--- src/rtl/uart_pkg.sv ---
// Shared UART definitions: frame FSM states, parity encodings and framing constants.
package uart_pkg;

    typedef enum logic [2:0] {
        IDLE,
        START,
        DATA,
        PARITY,
        STOP
    } state_t;

    localparam logic PAR_EVEN = 1'b0;
    localparam logic PAR_ODD  = 1'b1;

    localparam int DATA_BITS          = 8;
    localparam int OVERSAMPLE_DEFAULT = 16;

endpackage

--- src/rtl/uart_baud_tick.sv ---
// Oversample tick generator: prescale down-counter emitting one tick per reload.
module uart_baud_tick #(
    parameter int W = 16
) (
    input  logic         clk,
    input  logic         rst,
    input  logic         restart,
    input  logic [W-1:0] prescale,
    output logic         tick
);

    logic [W-1:0] cnt;

    // NOTE: sequential state uses non-blocking assignments so every flop samples pre-edge values.
    always_ff @(posedge clk) begin
        if (!rst) begin
            cnt <= '0;
        end else if (restart || cnt == '0) begin
            cnt <= prescale;
        end else begin
            cnt <= cnt - 1'b1;
        end
    end

    // A restart swallows the tick so the first frame tick lands a full period after the edge.
    assign tick = (cnt == '0) && !restart;

endmodule

--- src/rtl/uart_rx_ctrl.sv ---
// UART receive controller: sync, start detect, 3-sample majority vote, framing and output register.
module uart_rx_ctrl
    import uart_pkg::*;
#(
    parameter int OVERSAMPLE = OVERSAMPLE_DEFAULT,
    parameter int PRESCALE_W = 16
) (
    input  logic                  clk,
    input  logic                  rst,
    input  logic                  rx_en,
    input  logic [PRESCALE_W-1:0] prescale,
    input  logic                  par_en,
    input  logic                  par_typ,
    input  logic                  rx_in,
    input  logic                  out_ready,
    output logic [7:0]            p_data,
    output logic                  data_valid,
    output logic                  par_error,
    output logic                  stop_error,
    output logic                  overrun,
    output logic                  busy
);

    localparam int SC_W = $clog2(OVERSAMPLE);
    localparam int BC_W = $clog2(DATA_BITS);
    localparam logic [SC_W-1:0] SC_V0   = SC_W'(OVERSAMPLE / 2 - 1);
    localparam logic [SC_W-1:0] SC_V1   = SC_W'(OVERSAMPLE / 2);
    localparam logic [SC_W-1:0] SC_V2   = SC_W'(OVERSAMPLE / 2 + 1);
    localparam logic [SC_W-1:0] SC_LAST = SC_W'(OVERSAMPLE - 1);
    localparam logic [BC_W-1:0] BC_LAST = BC_W'(DATA_BITS - 1);

    state_t                 state, state_n;
    logic                   sync_q, rxs, rxs_d;
    logic                   tick;
    logic [SC_W-1:0]        sc;
    logic [BC_W-1:0]        bit_cnt;
    logic                   v0, v1, vote;
    logic [DATA_BITS-1:0]   shift;
    logic                   par_bit, par_en_q, par_typ_q, par_err_c;
    logic                   fall, at_v2, at_wrap;
    logic                   start_det, complete;

    uart_baud_tick #(.W(PRESCALE_W)) u_tick (
        .clk      (clk),
        .rst      (rst),
        .restart  (start_det),
        .prescale (prescale),
        .tick     (tick)
    );

    assign fall      = rxs_d & ~rxs;
    assign at_v2     = tick && (sc == SC_V2);
    assign at_wrap   = tick && (sc == SC_LAST);
    assign vote      = (v0 & v1) | (v0 & rxs) | (v1 & rxs);
    assign par_err_c = par_en_q & (^shift ^ par_bit ^ (par_typ_q == PAR_ODD));
    assign busy      = (state != IDLE);

    always_ff @(posedge clk) begin
        if (!rst) state <= IDLE;
        else      state <= state_n;
    end

    // NOTE: every always_comb output gets a default first so no path can infer a latch.
    always_comb begin
        state_n   = state;
        start_det = 1'b0;
        complete  = 1'b0;
        if (!rx_en) begin
            state_n = IDLE;
        end else begin
            case (state)
                IDLE: if (fall) begin
                    state_n   = START;
                    start_det = 1'b1;
                end
                START: begin
                    if (at_v2 && vote) state_n = IDLE;
                    else if (at_wrap)  state_n = DATA;
                end
                DATA: if (at_wrap && bit_cnt == BC_LAST) state_n = par_en_q ? PARITY : STOP;
                PARITY: if (at_wrap) state_n = STOP;
                STOP: if (at_v2) begin
                    state_n  = IDLE;
                    complete = 1'b1;
                end
                default: state_n = IDLE;
            endcase
        end
    end

    always_ff @(posedge clk) begin
        if (!rst) begin
            sync_q     <= 1'b1;
            rxs        <= 1'b1;
            rxs_d      <= 1'b1;
            sc         <= '0;
            bit_cnt    <= '0;
            v0         <= 1'b0;
            v1         <= 1'b0;
            shift      <= '0;
            par_bit    <= 1'b0;
            par_en_q   <= 1'b0;
            par_typ_q  <= PAR_EVEN;
            p_data     <= '0;
            data_valid <= 1'b0;
            par_error  <= 1'b0;
            stop_error <= 1'b0;
            overrun    <= 1'b0;
        end else begin
            sync_q <= rx_in;
            rxs    <= sync_q;
            rxs_d  <= rxs;

            if (start_det) begin
                sc        <= '0;
                bit_cnt   <= '0;
                par_en_q  <= par_en;
                par_typ_q <= par_typ;
            end else if (tick && state != IDLE) begin
                sc <= (sc == SC_LAST) ? '0 : sc + 1'b1;
                if (sc == SC_V0) v0 <= rxs;
                if (sc == SC_V1) v1 <= rxs;
            end

            if (state == DATA && at_v2)   shift[bit_cnt] <= vote;
            if (state == DATA && at_wrap) bit_cnt <= bit_cnt + 1'b1;
            if (state == PARITY && at_v2) par_bit <= vote;

            // A completing frame outranks a same-cycle handshake.
            if (complete) begin
                p_data     <= shift;
                par_error  <= par_err_c;
                stop_error <= ~vote;
                overrun    <= data_valid & ~out_ready;
                data_valid <= 1'b1;
            end else if (data_valid && out_ready) begin
                data_valid <= 1'b0;
                overrun    <= 1'b0;
            end
        end
    end

endmodule
--- config.mk ---
export PLATFORM = ihp-sg13g2
export DESIGN_NAME = uart_rx_ctrl
export DESIGN_NICKNAME = d
export VERILOG_FILES = /design/src/rtl/uart_pkg.sv /design/src/rtl/uart_baud_tick.sv /design/src/rtl/uart_rx_ctrl.sv
export SDC_FILE = /design/constraint.sdc
export NUM_CORES = 1
export LEC_CHECK = 0
export BUFFER_PORTS_ARGS = -buffer_cell sg13g2_buf_1
export CORE_UTILIZATION = 50
export CTS_BUF_LIST = sg13g2_buf_4
export DETAILED_ROUTE_END_ITERATION = 8
export PLACE_DENSITY = 0.75
export RECOVER_POWER = 25
export SLEW_MARGIN = 5
export SYNTH_ARGS = -nofsm -noshare
export SYNTH_HDL_FRONTEND = slang
export SYNTH_HIERARCHICAL = 1
export SYNTH_SLANG_ARGS = --single-unit
--- constraint.sdc ---
create_clock -name clk -period 2.7 [get_ports clk]
set_clock_uncertainty 0.2 [all_clocks]
set_input_delay 0.135 -clock clk [delete_from_list [all_inputs] [get_ports clk]]
set_output_delay 0.135 -clock clk [all_outputs]
set_load 0.02 [all_outputs]
[Word-level counts from Yosys, hierarchy flattened]
Cells that the tools add are included.
Widths: inputs -> output; s select.
Storage, ports and cells
  register bits: 54
  input port bits: 23
  output and inout bits: 13
  logic and storage cells: 100
Cells by class
  $add $sub $neg: 3
  $lt $le $gt $ge: 2
  eq/ne operators: 14
  mux-type cells: 24
  bitwise operators: 15
  reduce and logical (&&, ||, !) cells: 24
Operators by type and width (number)
  $mux 3: 9
  $logic_not 16->1: 1
  $mux 16: 1
  $sub 16x1->16 const B: 1
  $pmux 3 s5: 1
  $eq 4x4->1 const B: 3
  $logic_and 1x1->1: 11
  $mux 1: 10
  $bwmux 8: 1
  $ne 2x2->1 const B: 4
  $reduce_xor 8->1: 1
  $and 1x1->1: 6
  $eq 3x2->1 const B: 2
  $eq 3x3->1 const B: 2
  $reduce_and 3->1: 2
  $not 1->1: 5
  $reduce_and 5->1: 1
  $add 4x1->4 const B: 1
  $eq 4x3->1 const B: 1
  $lt 3x4->1 const B: 1
  $mux 4: 1
  $reduce_bool 2->1: 2
  $add 3x1->3 const B: 1
  $demux 1 s3: 1
  11 further kinds: 13

[Longest topological paths before layout]
Gate-level depths: netlist of run 1.
  depth in word-level cells: 12
  mapped depth: 12
  depth with buffers taken out: 9

[Hierarchy]
The synthesis of run 1 kept the hierarchy.
By module, submodules not included
  uart_rx_ctrl: instances 1, cells each 218, area each 3657.8 µm², sequential area each 1861.6 µm²
  uart_baud_tick: instances 1, cells each 110, area each 1745.5 µm², sequential area each 783.8 µm²

[Least setup slack after synthesis of run 1]
OpenSTA, ideal clock, no wires.
  kind: reg2reg
  start point: register state[1]
  end point: register shift[3]
  library setup time: 0.116 ns
  arrival: 1.622 ns
  data required time: 2.384 ns
  path slack: 0.762 ns
  stages on the path, launching flop included: 12
  buffers on the path: 2
  clock period less this slack: 1.938 ns
  cell sequence: dfrbpq_1 -> nor3_2 -> and3_1 -> buf_1 -> buf_2 -> inv_1 -> and3_1 -> nand3_1 -> nor4_2 -> nand4_1 -> mux2_1 -> and2_1
On the way
  cells in the longest elaborated chain, start to end: 7
  elaborated cells between the ends (all ways): 8
  classes of those cells: eq/ne: 1; mux: 2; reduce/logical: 5
RTL lines
  start: declaration: RTL line uart_rx_ctrl.sv:32  | state_t state, state_n;
  start signal: assignment: RTL line uart_rx_ctrl.sv:60  | else state <= state_n;
  $logic_not 3->1: RTL line uart_rx_ctrl.sv:71  | case (state)
  $mux 1: RTL line uart_rx_ctrl.sv:71
  $mux 1: RTL line uart_rx_ctrl.sv:68  | if (!rx_en) begin
  via start_det: RTL line uart_rx_ctrl.sv:41  | logic start_det, complete;
  $logic_not 1->1: RTL line uart_baud_tick.sv:26  | assign tick = (cnt == '0) && !restart;
  $logic_and 1x1->1: RTL line uart_baud_tick.sv:26
  via tick: RTL line uart_rx_ctrl.sv:34  | logic tick;
  $logic_and 1x1->1: RTL line uart_rx_ctrl.sv:52  | assign at_v2 = tick && (sc == SC_V2);
  $logic_and 1x1->1: RTL line uart_rx_ctrl.sv:125  | if (state == DATA && at_v2) shift[bit_cnt] <= vote;
  end signal: indexed assignment: RTL line uart_rx_ctrl.sv:125
  end: declaration: RTL line uart_rx_ctrl.sv:38  | logic [DATA_BITS-1:0] shift;
The timed path passes the listed nets, and every way through them passes these cells.
A chain may end at the register's enable or synchronous reset.

[Final worst setup path of run 1]
  start point: register u_tick.cnt[3]
  end point: register state[2]
On the way
  cells in the longest elaborated chain, start to end: 6
  elaborated cells between the ends (all ways): 13
  classes of those cells: eq/ne: 4; mux: 2; reduce/logical: 7
RTL lines
  start: declaration: RTL line uart_baud_tick.sv:12  | logic [W-1:0] cnt;
  start signal: assignment: RTL line uart_baud_tick.sv:19  | cnt <= prescale;
  start signal: assignment: RTL line uart_baud_tick.sv:21  | cnt <= cnt - 1'b1;
  $logic_not 16->1 *: RTL line uart_baud_tick.sv:26
  $logic_and 1x1->1 *: RTL line uart_baud_tick.sv:26
  via tick: RTL line uart_rx_ctrl.sv:34
  $logic_and 1x1->1, on equally long branches: RTL line uart_rx_ctrl.sv:52, uart_rx_ctrl.sv:53
  $logic_and 1x1->1, on equally long branches: RTL line uart_rx_ctrl.sv:77, uart_rx_ctrl.sv:80
  $ne 3x3->1 (no line) (tied with other cells)
  $reduce_and 5->1 (no line) or $pmux 3 s5 (tied branches)
The timed path passes the listed nets; every way through them passes the cells marked *.

==> flow_summary.rst, run 1 <==
.. list-table::
   :header-rows: 1

   * - Metric
     - Value
   * - GRT Util Overall
     - 6.923%
   * - Leading area contributor after synthesis
     - sg13g2_dfrbpq_1
   * - Aggregate negative setup slack
     - 0 ns
   * - Mean Syn Cell Area
     - 16.47 um2
   * - Maximum number of pins on one net before global-route repair
     - 9
   * - Critical Path Max Stage Delay
     - 0.32 ns
   * - Count of buffer and inverter cells on the critical path
     - 0
   * - Worst flop-to-flop path startpoint
     - u_tick/cnt[3]
   * - Combinational share of power
     - 20.3%
   * - Area enclosed by the die boundary
     - 19310 um2
   * - Register bit total from synthesis
     - 54
   * - Complex-gate fraction of the synthesized area
     - 11.22%
   * - Share of synthesized area spent on multiplexers
     - 3.694%
   * - Yosys warnings
     - 4
   * - Top cells by area in the synthesized netlist
     - sg13g2_dfrbpq_1 (49%), sg13g2_a21oi_1 (5.2%), sg13g2_xnor2_1 (4.3%)
   * - Critical path launch point type
     - register
   * - Hold Slack
     - 0.06982 ns
   * - Critical-path maximum fanout
     - 5
   * - Vias in the first global route
     - 2611
   * - Number of antenna violations at the first check in global routing
     - 0
   * - Count of unresolved DRC violations after routing
     - 0
   * - Post-layout minimum cycle time
     - 2.215 ns
   * - Max-cap check violation count
     - 0
   * - Critical path endpoint category
     - register
   * - Number of unique standard cell types used by synthesis
     - 34
   * - Syn-to-layout area delta
     - 20.99%
   * - Combinational family with the most area after synthesis
     - simple AND/OR/NAND/NOR gates
   * - Clock tree from TritonCTS
     - done
   * - Slowest cell on the critical path
     - sg13g2_a221oi_1
   * - Final nets
     - 476
   * - Final setup violation count
     - 0
   * - I/O pin total
     - 36
   * - Number of buffers added by the clock tree synthesis step
     - 9
   * - Number of hold violations in the final report
     - 0
   * - Critical path startpoint
     - u_tick/cnt[3]
   * - Synthesized-area fraction occupied by xor and xnor cells
     - 5.104%
   * - Routed vias
     - 2572
   * - Count of mapped cells out of synthesis
     - 328
   * - Power spent charging and discharging nets
     - 0.4229 mW
   * - Tapcells
     - 0
   * - Worst R2R End
     - state[2]
   * - Height of the die
     - 139.0 um
   * - DRT Wirelength
     - 9.271 mm
   * - Area share of and/or/nand/nor cells after synthesis
     - 26.76%
   * - Cell internal pwr
     - 1.507 mW
   * - End point of the most critical hold path
     - rxs
   * - Post-synthesis sequential area ratio
     - 48.96%
   * - Maximum root-to-sink buffer count
     - 2
   * - Leakage
     - 275.3 nW
   * - Fraction of power spent switching nets
     - 21.91%
   * - Placed insts
     - 419
   * - Most used standard cell by instance count after synthesis
     - sg13g2_dfrbpq_1
   * - Kind of critical path
     - reg -> reg
   * - Total of hold buffers inserted after clock tree synthesis
     - 23
   * - Floorplan row count
     - 27
   * - Post-route fraction of the period consumed by the critical path
     - 82.02%
   * - Worst-case reg-to-reg path depth
     - 8
   * - Headroom to the max-slew limit
     - 86.23%
   * - Commonest cells in the netlist
     - sg13g2_dfrbpq_1 (54), sg13g2_a21oi_1 (31), sg13g2_nor2_1 (27), sg13g2_o21ai_1 (25), sg13g2_and2_1 (20)
   * - Post-synth top area share
     - 48.96%
   * - Post-route non-filler standard cell count
     - 453
   * - Total setup buffers inserted after CTS
     - 0
   * - Count of pins over their slew limit
     - 0
   * - Arrival time worst endpoint
     - 2.13 ns
   * - Max IR drop VDD
     - 3.635 mV
   * - P per Cell Area
     - 295.2 nW/um2
   * - Proportion of power drawn by the clock network
     - 15.3%
   * - Total number of clock tree sinks
     - 54
   * - Worst hold path class
     - reg -> reg
   * - Post-synth top flop
     - sg13g2_dfrbpq_1
   * - Area of all placed cells without fillers
     - 6537 um2
   * - Placeable core region
     - 10580 um2
   * - Cell family contributing the most delay on the critical path
     - simple AND/OR/NAND/NOR gates
   * - Global-route congestion overflow total
     - 0
   * - Global-route wire length before repair
     - 15.47 mm
   * - Maximum clock frequency
     - 451.6 MHz
   * - H-tree depth
     - 3
   * - Cell depth of the worst min-delay path
     - 1
   * - HPWL after detailed placement
     - 7.126 mm
   * - Number of optimization iterations in the first detailed-route pass
     - 4
   * - Cells along the critical path
     - nor4_2 -> and4_1 -> and3_1 -> and4_1 -> nand4_1 -> a221oi_1 -> nand4_1 -> a21oi_1
   * - Count of buffers from port buffering
     - 35
   * - Register share of total power
     - 64.5%
   * - Cell area after technology mapping
     - 5403 um2
   * - Run status
     - complete, no violations
   * - Detailed Route Iter0 Violations
     - 110
   * - Unrepaired setup endpoints after global routing
     - no
   * - Cell at the root of the clock tree
     - sg13g2_buf_4
   * - Fraction of final layout cells with drive strength greater than 1
     - 4.857%
   * - Number of max-fanout violations in the final report
     - 0
   * - DP Worst Slack
     - 0.5595 ns
   * - Number of gates on the worst path with buffers counted
     - 8
   * - Clock transition at the registers of the reported paths
     - 0.05 ns
   * - Count of instances resized after the clock tree is built
     - 0
   * - Antenna Diode Count
     - 0
   * - Area after DPL
     - 6027 um2
   * - Vias per std cell
     - 5.678
   * - Setup slack, reg-to-reg
     - 0.49 ns
   * - Routed WL per cell
     - 20.47 um
   * - Setup ws final
     - 0.4855 ns
   * - Hold path start
     - sync_q
   * - Final GP Congestion
     - 0.5173
   * - Remaining antenna violation count
     - 0
   * - Initial Util
     - 51.06%
   * - Insertion delay to the later sink of the worst-skew pair
     - 0.24 ns
   * - Crit path required time
     - 2.61 ns
   * - Chip width
     - 139.0 um
   * - Slew of the pin with the lowest slew margin
     - 0.3452 ns
final cells by class:
cell class,count,area [um2]
clock inverter,2,10.89
clock buffer,9,130.6
inverter,17,92.53
sequential,54,2645
fill,579,4044
timing repair buffer,74,745.7
multi-input combinational,243,2520
tie,54,391.9
logic make-up after synthesis:
group / count (synthesis)
flip-flops: 54
AO/OA/AOI/OAI: 63
other: 2
AND/OR/NAND/NOR: 150
XOR/XNOR: 19
buffers and inverters: 29
multiplexers: 11
worst max path at each step:
stage,endpoint,slack [ns]
final,state[2],0.49
after global routing,p_data[3],0.34
after global placement,shift[5],0.59
after detailed placement,state[2],0.56
after CTS,state[2],0.50
after floorplan,shift[3],0.76
power groups by stage:
| stage | Clock, mW | Combinational (mW) | Sequential [mW] |
|---|---|---|---|
| 6_report | 0.294 | 0.391 | 1.24 |
| 5_1_grt | 0.333 | 0.438 | 1.25 |
| 4_1_cts | 0.305 | 0.386 | 1.24 |
| 3_5_place_dp | 0 | 0.360 | 1.26 |
| 3_3_place_gp | 0 | 0.359 | 1.26 |
| 2_1_floorplan | 0 | 0.302 | 1.25 |
placed cells by master, fill, tap and decap left out, types with 11 or more instances in the layout:
cell / count
sg13g2_inv_1: 19
sg13g2_nand2b_1: 13
sg13g2_nor3_1: 11
sg13g2_tiehi: 54
sg13g2_dfrbpq_1: 54
sg13g2_and2_1: 20
sg13g2_mux2_1: 11
sg13g2_buf_1: 51
sg13g2_nand4_1: 12
sg13g2_a21oi_1: 31
sg13g2_o21ai_1: 25
sg13g2_nand2_1: 19
sg13g2_nor2_1: 27
sg13g2_nand3_1: 11
sg13g2_xnor2_1: 16
sg13g2_dlygate4sd3_1: 23
worst reg2reg max path, stage by stage, from the launching register on:
cell and delay (ns):
sg13g2_dfrbpq_1 0.23, sg13g2_nor4_2 0.24, sg13g2_and4_1 0.25, sg13g2_and3_1 0.20
sg13g2_and4_1 0.22, sg13g2_nand4_1 0.16, sg13g2_a221oi_1 0.32, sg13g2_nand4_1 0.19
sg13g2_a21oi_1 0.10
flip-flops by register name, indices dropped and copies added, names as in the netlist, 3 cells and up:
name and flops:
shift 8, sc 4, p_data 8, u_tick/cnt 16, state 3, bit_cnt 3
stage by stage:
stage / util (%) / power, mW
final: 61.78 / 1.930
after global routing: 61.78 / 2.019
after CTS: 61.85 / 1.935
after detailed placement: 56.96 / 1.620
after global placement: 56.96 / 1.615
after floorplan: - / 1.551
layer usage:
layer   global-route usage [%]  wire (um)  vias up
Metal2                   17.90       4975     1147
Metal5                       0          7        -
Metal4                       0        191        2
Metal1                       -          -     1374
Metal3                   10.68       4096       49
(Power assumes the default switching activity.)
==> run 2, diff against run 1 <==
--- a/config.mk
+++ b/config.mk
@@ -5,11 +5,12 @@
 export SDC_FILE = /design/constraint.sdc
 export NUM_CORES = 1
 export LEC_CHECK = 0
+export ABC_AREA = 1
 export BUFFER_PORTS_ARGS = -buffer_cell sg13g2_buf_1
 export CORE_UTILIZATION = 50
 export CTS_BUF_LIST = sg13g2_buf_4
 export DETAILED_ROUTE_END_ITERATION = 8
-export PLACE_DENSITY = 0.75
+export PLACE_DENSITY = 0.78
 export RECOVER_POWER = 25
 export SLEW_MARGIN = 5
 export SYNTH_ARGS = -nofsm -noshare
==> constraint.sdc (replaced) <==
create_clock -name clk -period 1.8 [get_ports clk]
set_clock_uncertainty 0.2 [all_clocks]
set_input_delay 0.09 -clock clk [delete_from_list [all_inputs] [get_ports clk]]
set_output_delay 0.09 -clock clk [all_outputs]
set_load 0.02 [all_outputs]
==> flow_summary.rst, run 2 <==
.. list-table::
   :header-rows: 1

   * - Metric
     - Value
   * - Failing checks
     - setup timing
   * - Cell at the root of the clock tree
     - sg13g2_buf_4
   * - Number of max-fanout violations in the final report
     - 0 (unchanged)
   * - Worst hold path class
     - reg -> reg
   * - Syn-to-layout area delta
     - 34.11%
   * - Post-synth top flop
     - sg13g2_dfrbpq_1
   * - Most frequent standard cell in the layout excluding fill and tap cells
     - sg13g2_buf_1
   * - Fraction of power spent switching nets
     - 23.51% (+1.6 points)
   * - Final setup violation count
     - 41 (+41)
   * - Antenna Diode Count
     - 0 (unchanged)
   * - Chip width
     - 139.3 um (+0.23%)
   * - Slew of the pin with the lowest slew margin
     - 0.2297 ns (-0.1155 ns)
   * - Post-route fraction of the period consumed by the critical path
     - 116.8% (+35 points)
   * - Placeable core region
     - 10580 um2 (unchanged)
   * - Number of flip-flops in the largest register
     - 16 (unchanged)
   * - Arrival time worst endpoint
     - 2.03 ns (-0.10 ns)
   * - Cell internal pwr
     - 2.344 mW (+56%)
   * - Clock tree from TritonCTS
     - done
   * - Post-synthesis sequential area ratio
     - 48.67% (-0.29 points)
   * - Critical-path maximum fanout
     - 3 (-2)
   * - Height of the die
     - 139.3 um (+0.23%)
   * - Max IR drop VDD
     - 4.269 mV (+17%)
   * - Global-route congestion overflow total
     - 0 (unchanged)
   * - Most frequent cells in the layout
     - sg13g2_buf_1 (88), sg13g2_tiehi (54), sg13g2_inv_1 (53)
   * - Largest registers in the final layout
     - u_tick/cnt: 16 flops, p_data: 8 flops, shift: 8 flops
   * - Final nets
     - 579 (+22%)
   * - Tapcells
     - 0 (unchanged)
   * - Sum of routed wire segments on Metal2
     - 5.839 mm (+17%)
   * - Most used standard cell by instance count after synthesis
     - sg13g2_nand2_1
   * - Max-cap check violation count
     - 0 (unchanged)
   * - P per Cell Area
     - 420.5 nW/um2 (+42%)
   * - Kind of critical path
     - reg -> reg
   * - Initial Util
     - 51.37% (+0.31 points)
   * - HPWL after detailed placement
     - 7.333 mm (+2.9%)
   * - Cell depth of the worst min-delay path
     - 1 (unchanged)
   * - Clock transition at the registers of the reported paths
     - 0.06 ns (about the same)
   * - Maximum clock frequency
     - 475.6 MHz (+5.3%)
   * - Yosys warnings
     - 4 (unchanged)
   * - Setup ws final
     - -0.3028 ns (-0.7883 ns)
   * - Count of mapped cells out of synthesis
     - 377 (+15%)
   * - Most frequent cell on the critical path
     - sg13g2_nor2_2
   * - Area enclosed by the die boundary
     - 19400 um2 (+0.45%)
   * - Cell area after technology mapping
     - 5436 um2 (+0.60%)
   * - Slowest cell on the critical path
     - sg13g2_dfrbpq_2
   * - Top cells by area in the synthesized netlist
     - sg13g2_dfrbpq_1 (49%), sg13g2_nand2_1 (7.3%), sg13g2_a21oi_1 (6.0%)
   * - Proportion of power drawn by the clock network
     - 15.3% (about the same)
   * - Global-route wire length before repair
     - 16.39 mm (+6.0%)
   * - Floorplan row count
     - 27 (unchanged)
   * - Post-synth top area share
     - 48.67% (-0.29 points)
   * - Maximum number of pins on one net before global-route repair
     - 9 (unchanged)
   * - Combinational share of power
     - 24.8% (+4.5 points)
   * - Routed WL per cell
     - 17.86 um (-13%)
   * - Number of buffers added by the clock tree synthesis step
     - 9 (unchanged)
   * - Leading area contributor after synthesis
     - sg13g2_dfrbpq_1
   * - Register bit total from synthesis
     - 54 (unchanged)
   * - WL Metal4
     - 533 um (+180%)
   * - Critical Path Max Stage Delay
     - 0.20 ns (-0.12 ns)
   * - Aggregate negative setup slack
     - -8.738 ns (-8.738 ns)
   * - Number of hold violations in the final report
     - 0 (unchanged)
   * - Fraction of final layout cells with drive strength greater than 1
     - 16.93% (+12 points)
   * - Run status
     - complete, but fails checks
   * - Number of optimization iterations in the first detailed-route pass
     - 4 (unchanged)
   * - Routed vias
     - 2842 (+10%)
   * - GRT Util Overall
     - 7.316% (+0.39 points)
   * - Commonest cells in the netlist
     - sg13g2_nand2_1 (55), sg13g2_dfrbpq_1 (54), sg13g2_inv_1 (49), sg13g2_nor2_1 (40), sg13g2_a21oi_1 (36)
   * - Worst-case reg-to-reg path depth
     - 17 (+9)
   * - Leakage
     - 248.4 nW (-9.8%)
   * - Count of buffers from port buffering
     - 35 (unchanged)
   * - DRT Wirelength
     - 10.02 mm (+8.1%)
   * - Vias per std cell
     - 5.066 (-11%)
   * - Power spent charging and discharging nets
     - 0.7206 mW (+70%)
   * - Count of unresolved DRC violations after routing
     - 0 (unchanged)
   * - Vias in the first global route
     - 2792 (+6.9%)
   * - Routed Metal3 length
     - 3.648 mm (-11%)
   * - Insertion delay to the later sink of the worst-skew pair
     - 0.24 ns (about the same)
   * - Number of antenna violations at the first check in global routing
     - 0 (unchanged)
   * - Final GP Congestion
     - 0.4768 (-7.8%)
   * - Mean Syn Cell Area
     - 14.42 um2 (-12%)
   * - Count of pins over their slew limit
     - 0 (unchanged)
   * - Post-layout minimum cycle time
     - 2.103 ns (-0.1117 ns)
   * - Maximum root-to-sink buffer count
     - 2 (unchanged)
   * - Critical path endpoint category
     - register
   * - Critical path launch point type
     - register
   * - I/O pin total
     - 36 (unchanged)
   * - Most flops, register
     - u_tick/cnt
   * - H-tree depth
     - 3 (unchanged)
   * - Total number of clock tree sinks
     - 54 (unchanged)
   * - Crit path required time
     - 1.73 ns (-0.88 ns)
   * - Utilization after layout
     - 68.90% (+7.1 points)
   * - Cells along the critical path
     - nor2_2 -> nand4_1 -> buf_1 -> nor3_2 -> nand3_1 -> nor3_2 -> nand3_1 -> nor2_2 -> buf_1 -> inv_2 -> nor4_2 -> nand2_1 -> a21oi_2 -> nand2_2 -> nand2_2 -> nand2b_1 -> nor2_2
   * - Register share of total power
     - 59.9% (-4.6 points)
   * - Number of unique standard cell types used by synthesis
     - 28 (-18%)
   * - Remaining antenna violation count
     - 0 (unchanged)
   * - Detailed Route Iter0 Violations
     - 218 (+98%)
   * - Headroom to the max-slew limit
     - 90.84% (+4.6 points)
   * - Unrepaired setup endpoints after global routing
     - yes
[run 2: cell count changes after synthesis, moves of 9 or more]
| cell | delta |
|---|---|
| sg13g2_mux2_1 | -11 |
| sg13g2_nand2_1 | +36 |
| sg13g2_nor2_1 | +13 |
| sg13g2_inv_1 | +32 |
| sg13g2_nor2_2 | +11 |
| sg13g2_nand3_1 | +9 |
| sg13g2_and2_1 | -17 |
| sg13g2_nand4_1 | -11 |
[run 2: through the flow]
step / power (mW) / hold slack, ns / cell area, um2 / setup WS, ns / std cells
2_1_floorplan: 2.348 / -0.02420 / 5995 / -0.4348 / 429
3_3_place_gp: 2.448 / 0.04556 / 6423 / -0.1021 / 498
3_5_place_dp: 2.480 / 0.04886 / 6423 / -0.1847 / 498
4_1_cts: 3.036 / 0.07464 / 7136 / -0.1640 / 556
5_1_grt: 3.216 / 0.07847 / 7290 / -0.4420 / 561
6_report: 3.065 / 0.07112 / 7290 / -0.3028 / 561
[run 2: area by class of cell]
type | count | area [um2]
Multi-Input combinational cell | 258 | 2555
Fill cell | 501 | 3291
Timing Repair Buffer | 127 | 1221
Clock inverter | 7 | 38.10
Sequential cell | 54 | 2649
Tie cell | 54 | 391.9
Inverter | 52 | 304.8
Clock buffer | 9 | 130.6
[run 2: power by group through the flow]
stage / Sequential [mW] / Clock [mW] / Combinational [mW]
3_5_place_dp: 1.86 / 0 / 0.619
3_3_place_gp: 1.86 / 0 / 0.592
4_1_cts: 1.84 / 0.483 / 0.718
6_report: 1.84 / 0.468 / 0.761
2_1_floorplan: 1.85 / 0 / 0.496
5_1_grt: 1.84 / 0.532 / 0.841
[run 2: cell families (layout without fill, tap and decap cells)]
group | count (synthesis) | after routing | share of synthesized area [%]
flops | 54 | 54 | 48.67
simple gates | 174 | 174 | 26.90
xor+xnor | 16 | 16 | 4.272
buf+inv | 63 | 195 | 8.411
other cells | 2 | 54 | 0.2670
compound gates | 68 | 68 | 11.48
[run 2: repair_timing]
action,in CTS,in global routing
setup buffers,20,11
hold buffers,22,0
endpoints found under the setup margin,31,49
pin swaps,8,21
hold endpoints to repair,24,0
resized for setup,11,22
cloned,0,0
[run 2: critical path, delay by kind of cell, from the launching register on]
family                 cells  cell delay (ns)
buffers and inverters      3             0.23
AOI/OAI and AO/OA          1             0.09
DFF                        1             0.20
and+or+nand+nor           13             1.26
[run 2: routing by layer]
| layer | track usage [%] | part of all wire [%] | vias up |
|---|---|---|---|
| Metal4 | 0.2894 | 5.3 | 0 |
| Metal5 | 0 | 0 | - |
| Metal3 | 9.068 | 36 | 83 |
| Metal2 | 21.59 | 58 | 1193 |
| Metal1 | - | - | 1566 |
[run 2: worst paths after layout]
kind | from | endpoint | slack [ns]
worst max register to register | u_tick/cnt[0] | state[1] | -0.30
worst min register to register | sync_q | rxs | 0.07
worst max-delay path | u_tick/cnt[0] | state[1] | -0.30
worst min-delay path | sync_q | rxs | 0.07
==> run 3, diff against run 2 <==
==> constraint.sdc (replaced) <==
create_clock -name clk -period 1.7 [get_ports clk]
set_clock_uncertainty 0.2 [all_clocks]
set_input_delay 0.085 -clock clk [delete_from_list [all_inputs] [get_ports clk]]
set_output_delay 0.085 -clock clk [all_outputs]
set_load 0.02 [all_outputs]
==> flow_summary.rst, run 3 (same netlist as run 2, synthesis figures left out) <==
.. list-table::
   :header-rows: 1

   * - Metric
     - Value
   * - Run status
     - complete, but fails checks
   * - Failing checks
     - setup timing
   * - Layer with the highest usage after global routing
     - Metal2
   * - Vias per std cell
     - 4.922 (-2.9%)
   * - Final setup violation count
     - 46 (+12%)
   * - Number of antenna violations at the first check in global routing
     - 0 (unchanged)
   * - Aggregate negative setup slack
     - -8.493 ns (+0.2455 ns)
   * - Max-cap check violation count
     - 0 (unchanged)
   * - Post-route fraction of the period consumed by the critical path
     - 119.8% (+2.9 points)
   * - Number of gates on the worst path with buffers counted
     - 15 (-2)
   * - Largest registers in the final layout
     - u_tick/cnt: 16 flops, p_data: 8 flops, shift: 8 flops
   * - Critical-path maximum fanout
     - 3 (unchanged)
   * - Routed WL per cell
     - 17.50 um (-2.0%)
   * - Slew of the pin with the lowest slew margin
     - 0.2228 ns (-0.006923 ns)
   * - Number of max-fanout violations in the final report
     - 0 (unchanged)
   * - Chip width
     - 139.3 um (unchanged)
   * - Register share of total power
     - 59.9% (about the same)
   * - Max IR drop VDD
     - 6.646 mV (+56%)
   * - Critical path startpoint
     - u_tick/cnt[1]
   * - I/O pin total
     - 36 (unchanged)
   * - Antenna Diode Count
     - 0 (unchanged)
   * - Headroom to the max-slew limit
     - 91.11% (+0.28 points)
   * - Number of flip-flops in the largest register
     - 16 (unchanged)
   * - Maximum number of pins on one net before global-route repair
     - 9 (unchanged)
   * - Metal4 GRT Util
     - 0% (-0.29 points)
   * - H-tree depth
     - 3 (unchanged)
   * - Initial Util
     - 51.37% (unchanged)
   * - Final GP Congestion
     - 0.4686 (-1.7%)
   * - Insertion delay to the later sink of the worst-skew pair
     - 0.24 ns (about the same)
   * - DRT Wirelength
     - 9.817 mm (-2.0%)
   * - Unrepaired setup endpoints after global routing
     - yes
   * - Detailed Route Iter0 Violations
     - 114 (-48%)
   * - Global Route Metal2 Usage
     - 19.92% (-1.7 points)
   * - Proportion of power drawn by the clock network
     - 15.1% (-0.2 points)
   * - Remaining antenna violation count
     - 0 (unchanged)
   * - Syn-to-layout area delta
     - 35.31%
   * - Leakage
     - 246.0 nW (-0.97%)
   * - Cell family contributing the most delay on the critical path
     - simple AND/OR/NAND/NOR gates
   * - Global-route congestion overflow total
     - 0 (unchanged)
   * - Floorplan row count
     - 27 (unchanged)
   * - Post-layout minimum cycle time
     - 2.036 ns (-0.06668 ns)
   * - Area enclosed by the die boundary
     - 19400 um2 (unchanged)
   * - Worst-case reg-to-reg path depth
     - 15 (-2)
   * - Fraction of final layout cells with drive strength greater than 1
     - 16.93% (unchanged)
   * - Maximum root-to-sink buffer count
     - 2 (unchanged)
   * - P per Cell Area
     - 441.4 nW/um2 (+5.0%)
   * - Setup slack, reg-to-reg
     - -0.34 ns (-0.03 ns)
   * - Slowest cell on the critical path
     - sg13g2_dfrbpq_2
   * - Most flops, register
     - u_tick/cnt
   * - Vias in the first global route
     - 2802 (+0.36%)
   * - Number of buffers added by the clock tree synthesis step
     - 9 (unchanged)
   * - DP Worst Slack
     - -0.2780 ns (-0.09328 ns)
   * - Area after DPL
     - 6516 um2 (+1.4%)
   * - Arrival time worst endpoint
     - 1.96 ns (-0.07 ns)
   * - Number of optimization iterations in the first detailed-route pass
     - 4 (unchanged)
   * - Count of unresolved DRC violations after routing
     - 0 (unchanged)
   * - Power spent charging and discharging nets
     - 0.7462 mW (+3.6%)
   * - Critical Path Max Stage Delay
     - 0.20 ns (about the same)
   * - Cell at the root of the clock tree
     - sg13g2_buf_4
   * - Worst hold path class
     - in -> reg
   * - Most frequent standard cell in the layout excluding fill and tap cells
     - sg13g2_buf_1
   * - Area of all placed cells without fillers
     - 7356 um2 (+0.90%)
   * - Most frequent cells in the layout
     - sg13g2_buf_1 (89), sg13g2_tiehi (54), sg13g2_inv_1 (52), sg13g2_dfrbpq_1 (52), sg13g2_nand2_1 (48)
   * - Crit path required time
     - 1.62 ns (-0.11 ns)
   * - Routed vias
     - 2761 (-2.9%)
   * - Count of buffer and inverter cells on the critical path
     - 2 (-1)
   * - Cells along the critical path
     - nor2_2 -> nand4_1 -> nor3_2 -> nand3_1 -> nor3_2 -> nand3_1 -> nor2_2 -> buf_1 -> inv_2 -> nor4_2 -> nand2_1 -> a21oi_2 -> nand2_2 -> nor3_1 -> nor2_1
   * - Setup ws final
     - -0.3361 ns (-0.03332 ns)
   * - Fraction of power spent switching nets
     - 22.98% (-0.53 points)
   * - GRT Util Overall
     - 7.165% (-0.15 points)
   * - Clock tree from TritonCTS
     - done
   * - HPWL after detailed placement
     - 7.196 mm (-1.9%)
   * - Height of the die
     - 139.3 um (unchanged)
   * - Count of buffers from port buffering
     - 35 (unchanged)
   * - Kind of critical path
     - reg -> reg
   * - Cell internal pwr
     - 2.501 mW (+6.7%)
   * - Placeable core region
     - 10580 um2 (unchanged)
   * - Endpoint of the worst setup timing path
     - state[1]
   * - Critical path launch point type
     - register
   * - Global routing usage on Metal3
     - 10.01% (+0.94 points)
   * - Worst flop-to-flop path startpoint
     - u_tick/cnt[1]
   * - Maximum clock frequency
     - 491.1 MHz (+3.3%)
   * - Number of hold violations in the final report
     - 0 (unchanged)
   * - Final nets
     - 579 (unchanged)
   * - Total number of clock tree sinks
     - 54 (unchanged)
   * - Worst R2R End
     - state[1]
   * - Tapcells
     - 0 (unchanged)
   * - Clock transition at the registers of the reported paths
     - 0.05 ns (about the same)
   * - Combinational share of power
     - 25.0% (+0.2 points)
   * - Global-route wire length before repair
     - 16.24 mm (-0.92%)
   * - Count of pins over their slew limit
     - 0 (unchanged)
   * - Critical path endpoint category
     - register
run 3: cell types whose count changed in the layout (fill, tap and decap cells not counted), moves of 2 or more:
cell and change:
sg13g2_nor3_2 -2, sg13g2_nand2_2 +2, sg13g2_buf_8 +6, sg13g2_buf_2 -5
sg13g2_nor3_1 +2, sg13g2_nand2_1 -2
run 3: power by group through the flow:
stage / Combinational [mW] / Sequential [mW] / Clock [mW]
6_report: 0.812 / 1.94 / 0.490
3_5_place_dp: 0.690 / 1.97 / 0
2_1_floorplan: 0.526 / 1.96 / 0
5_1_grt: 0.906 / 1.95 / 0.563
3_3_place_gp: 0.666 / 1.96 / 0
4_1_cts: 0.808 / 1.94 / 0.512
run 3: repair_timing:
action	CTS	global route
setup endpoints to repair	41	49
resized for setup	30	14
setup buffers	24	6
hold buffers	21	0
endpoints found under the hold margin	24	0
pin swaps	14	18
run 3: per-stage QoR:
stage | utilization, % | power, mW | cells | hold WS, ns
after floorplan | - | 2.487 | 429 | -0.02920
after global placement | 61.57 | 2.629 | 509 | 0.04058
after detailed placement | 61.57 | 2.659 | 509 | 0.04597
after CTS | 69.34 | 3.261 | 566 | 0.04987
after global routing | 69.51 | 3.419 | 561 | 0.06218
final | 69.51 | 3.247 | 561 | 0.06997
run 3: worst register-to-register path, stage delays in order, from the launching register on:
cell	delay, ns
sg13g2_dfrbpq_2	0.20
sg13g2_nor2_2	0.07
sg13g2_nand4_1	0.16
sg13g2_nor3_2	0.14
sg13g2_nand3_1	0.13
sg13g2_nor3_2	0.12
sg13g2_nand3_1	0.13
sg13g2_nor2_2	0.09
sg13g2_buf_1	0.09
sg13g2_inv_2	0.04
sg13g2_nor4_2	0.14
sg13g2_nand2_1	0.10
sg13g2_a21oi_2	0.09
sg13g2_nand2_2	0.07
sg13g2_nor3_1	0.10
sg13g2_nor2_1	0.06
run 3: cell type report:
| type | count | area, um2 |
|---|---|---|
| tie | 54 | 391.9 |
| sequential | 54 | 2649 |
| inverter | 52 | 306.6 |
| clock inverter | 7 | 38.10 |
| timing repair buffer | 127 | 1294 |
| multi-input combinational | 258 | 2546 |
| clock buffer | 9 | 130.6 |
| fill | 507 | 3226 |
run 3: how the worst min path moves through the flow:
stage	slack (ns)	to	cells past startpoint	start
after global routing	0.06	data_valid	3	rst
after detailed placement	0.05	sync_q	2	rx_in
after CTS	0.05	data_valid	3	rst
after global placement	0.04	sync_q	2	rx_in
final	0.07	data_valid	3	rst
after floorplan	-0.03	u_tick/cnt[12]	2	rst
run 3: metal layers:
layer / vias up / routed length (um) / share of wire (%)
Metal5: - / 0 / 0
Metal4: 0 / 246 / 2.5
Metal3: 58 / 3713 / 38
Metal2: 1142 / 5857 / 60
Metal1: 1561 / - / -
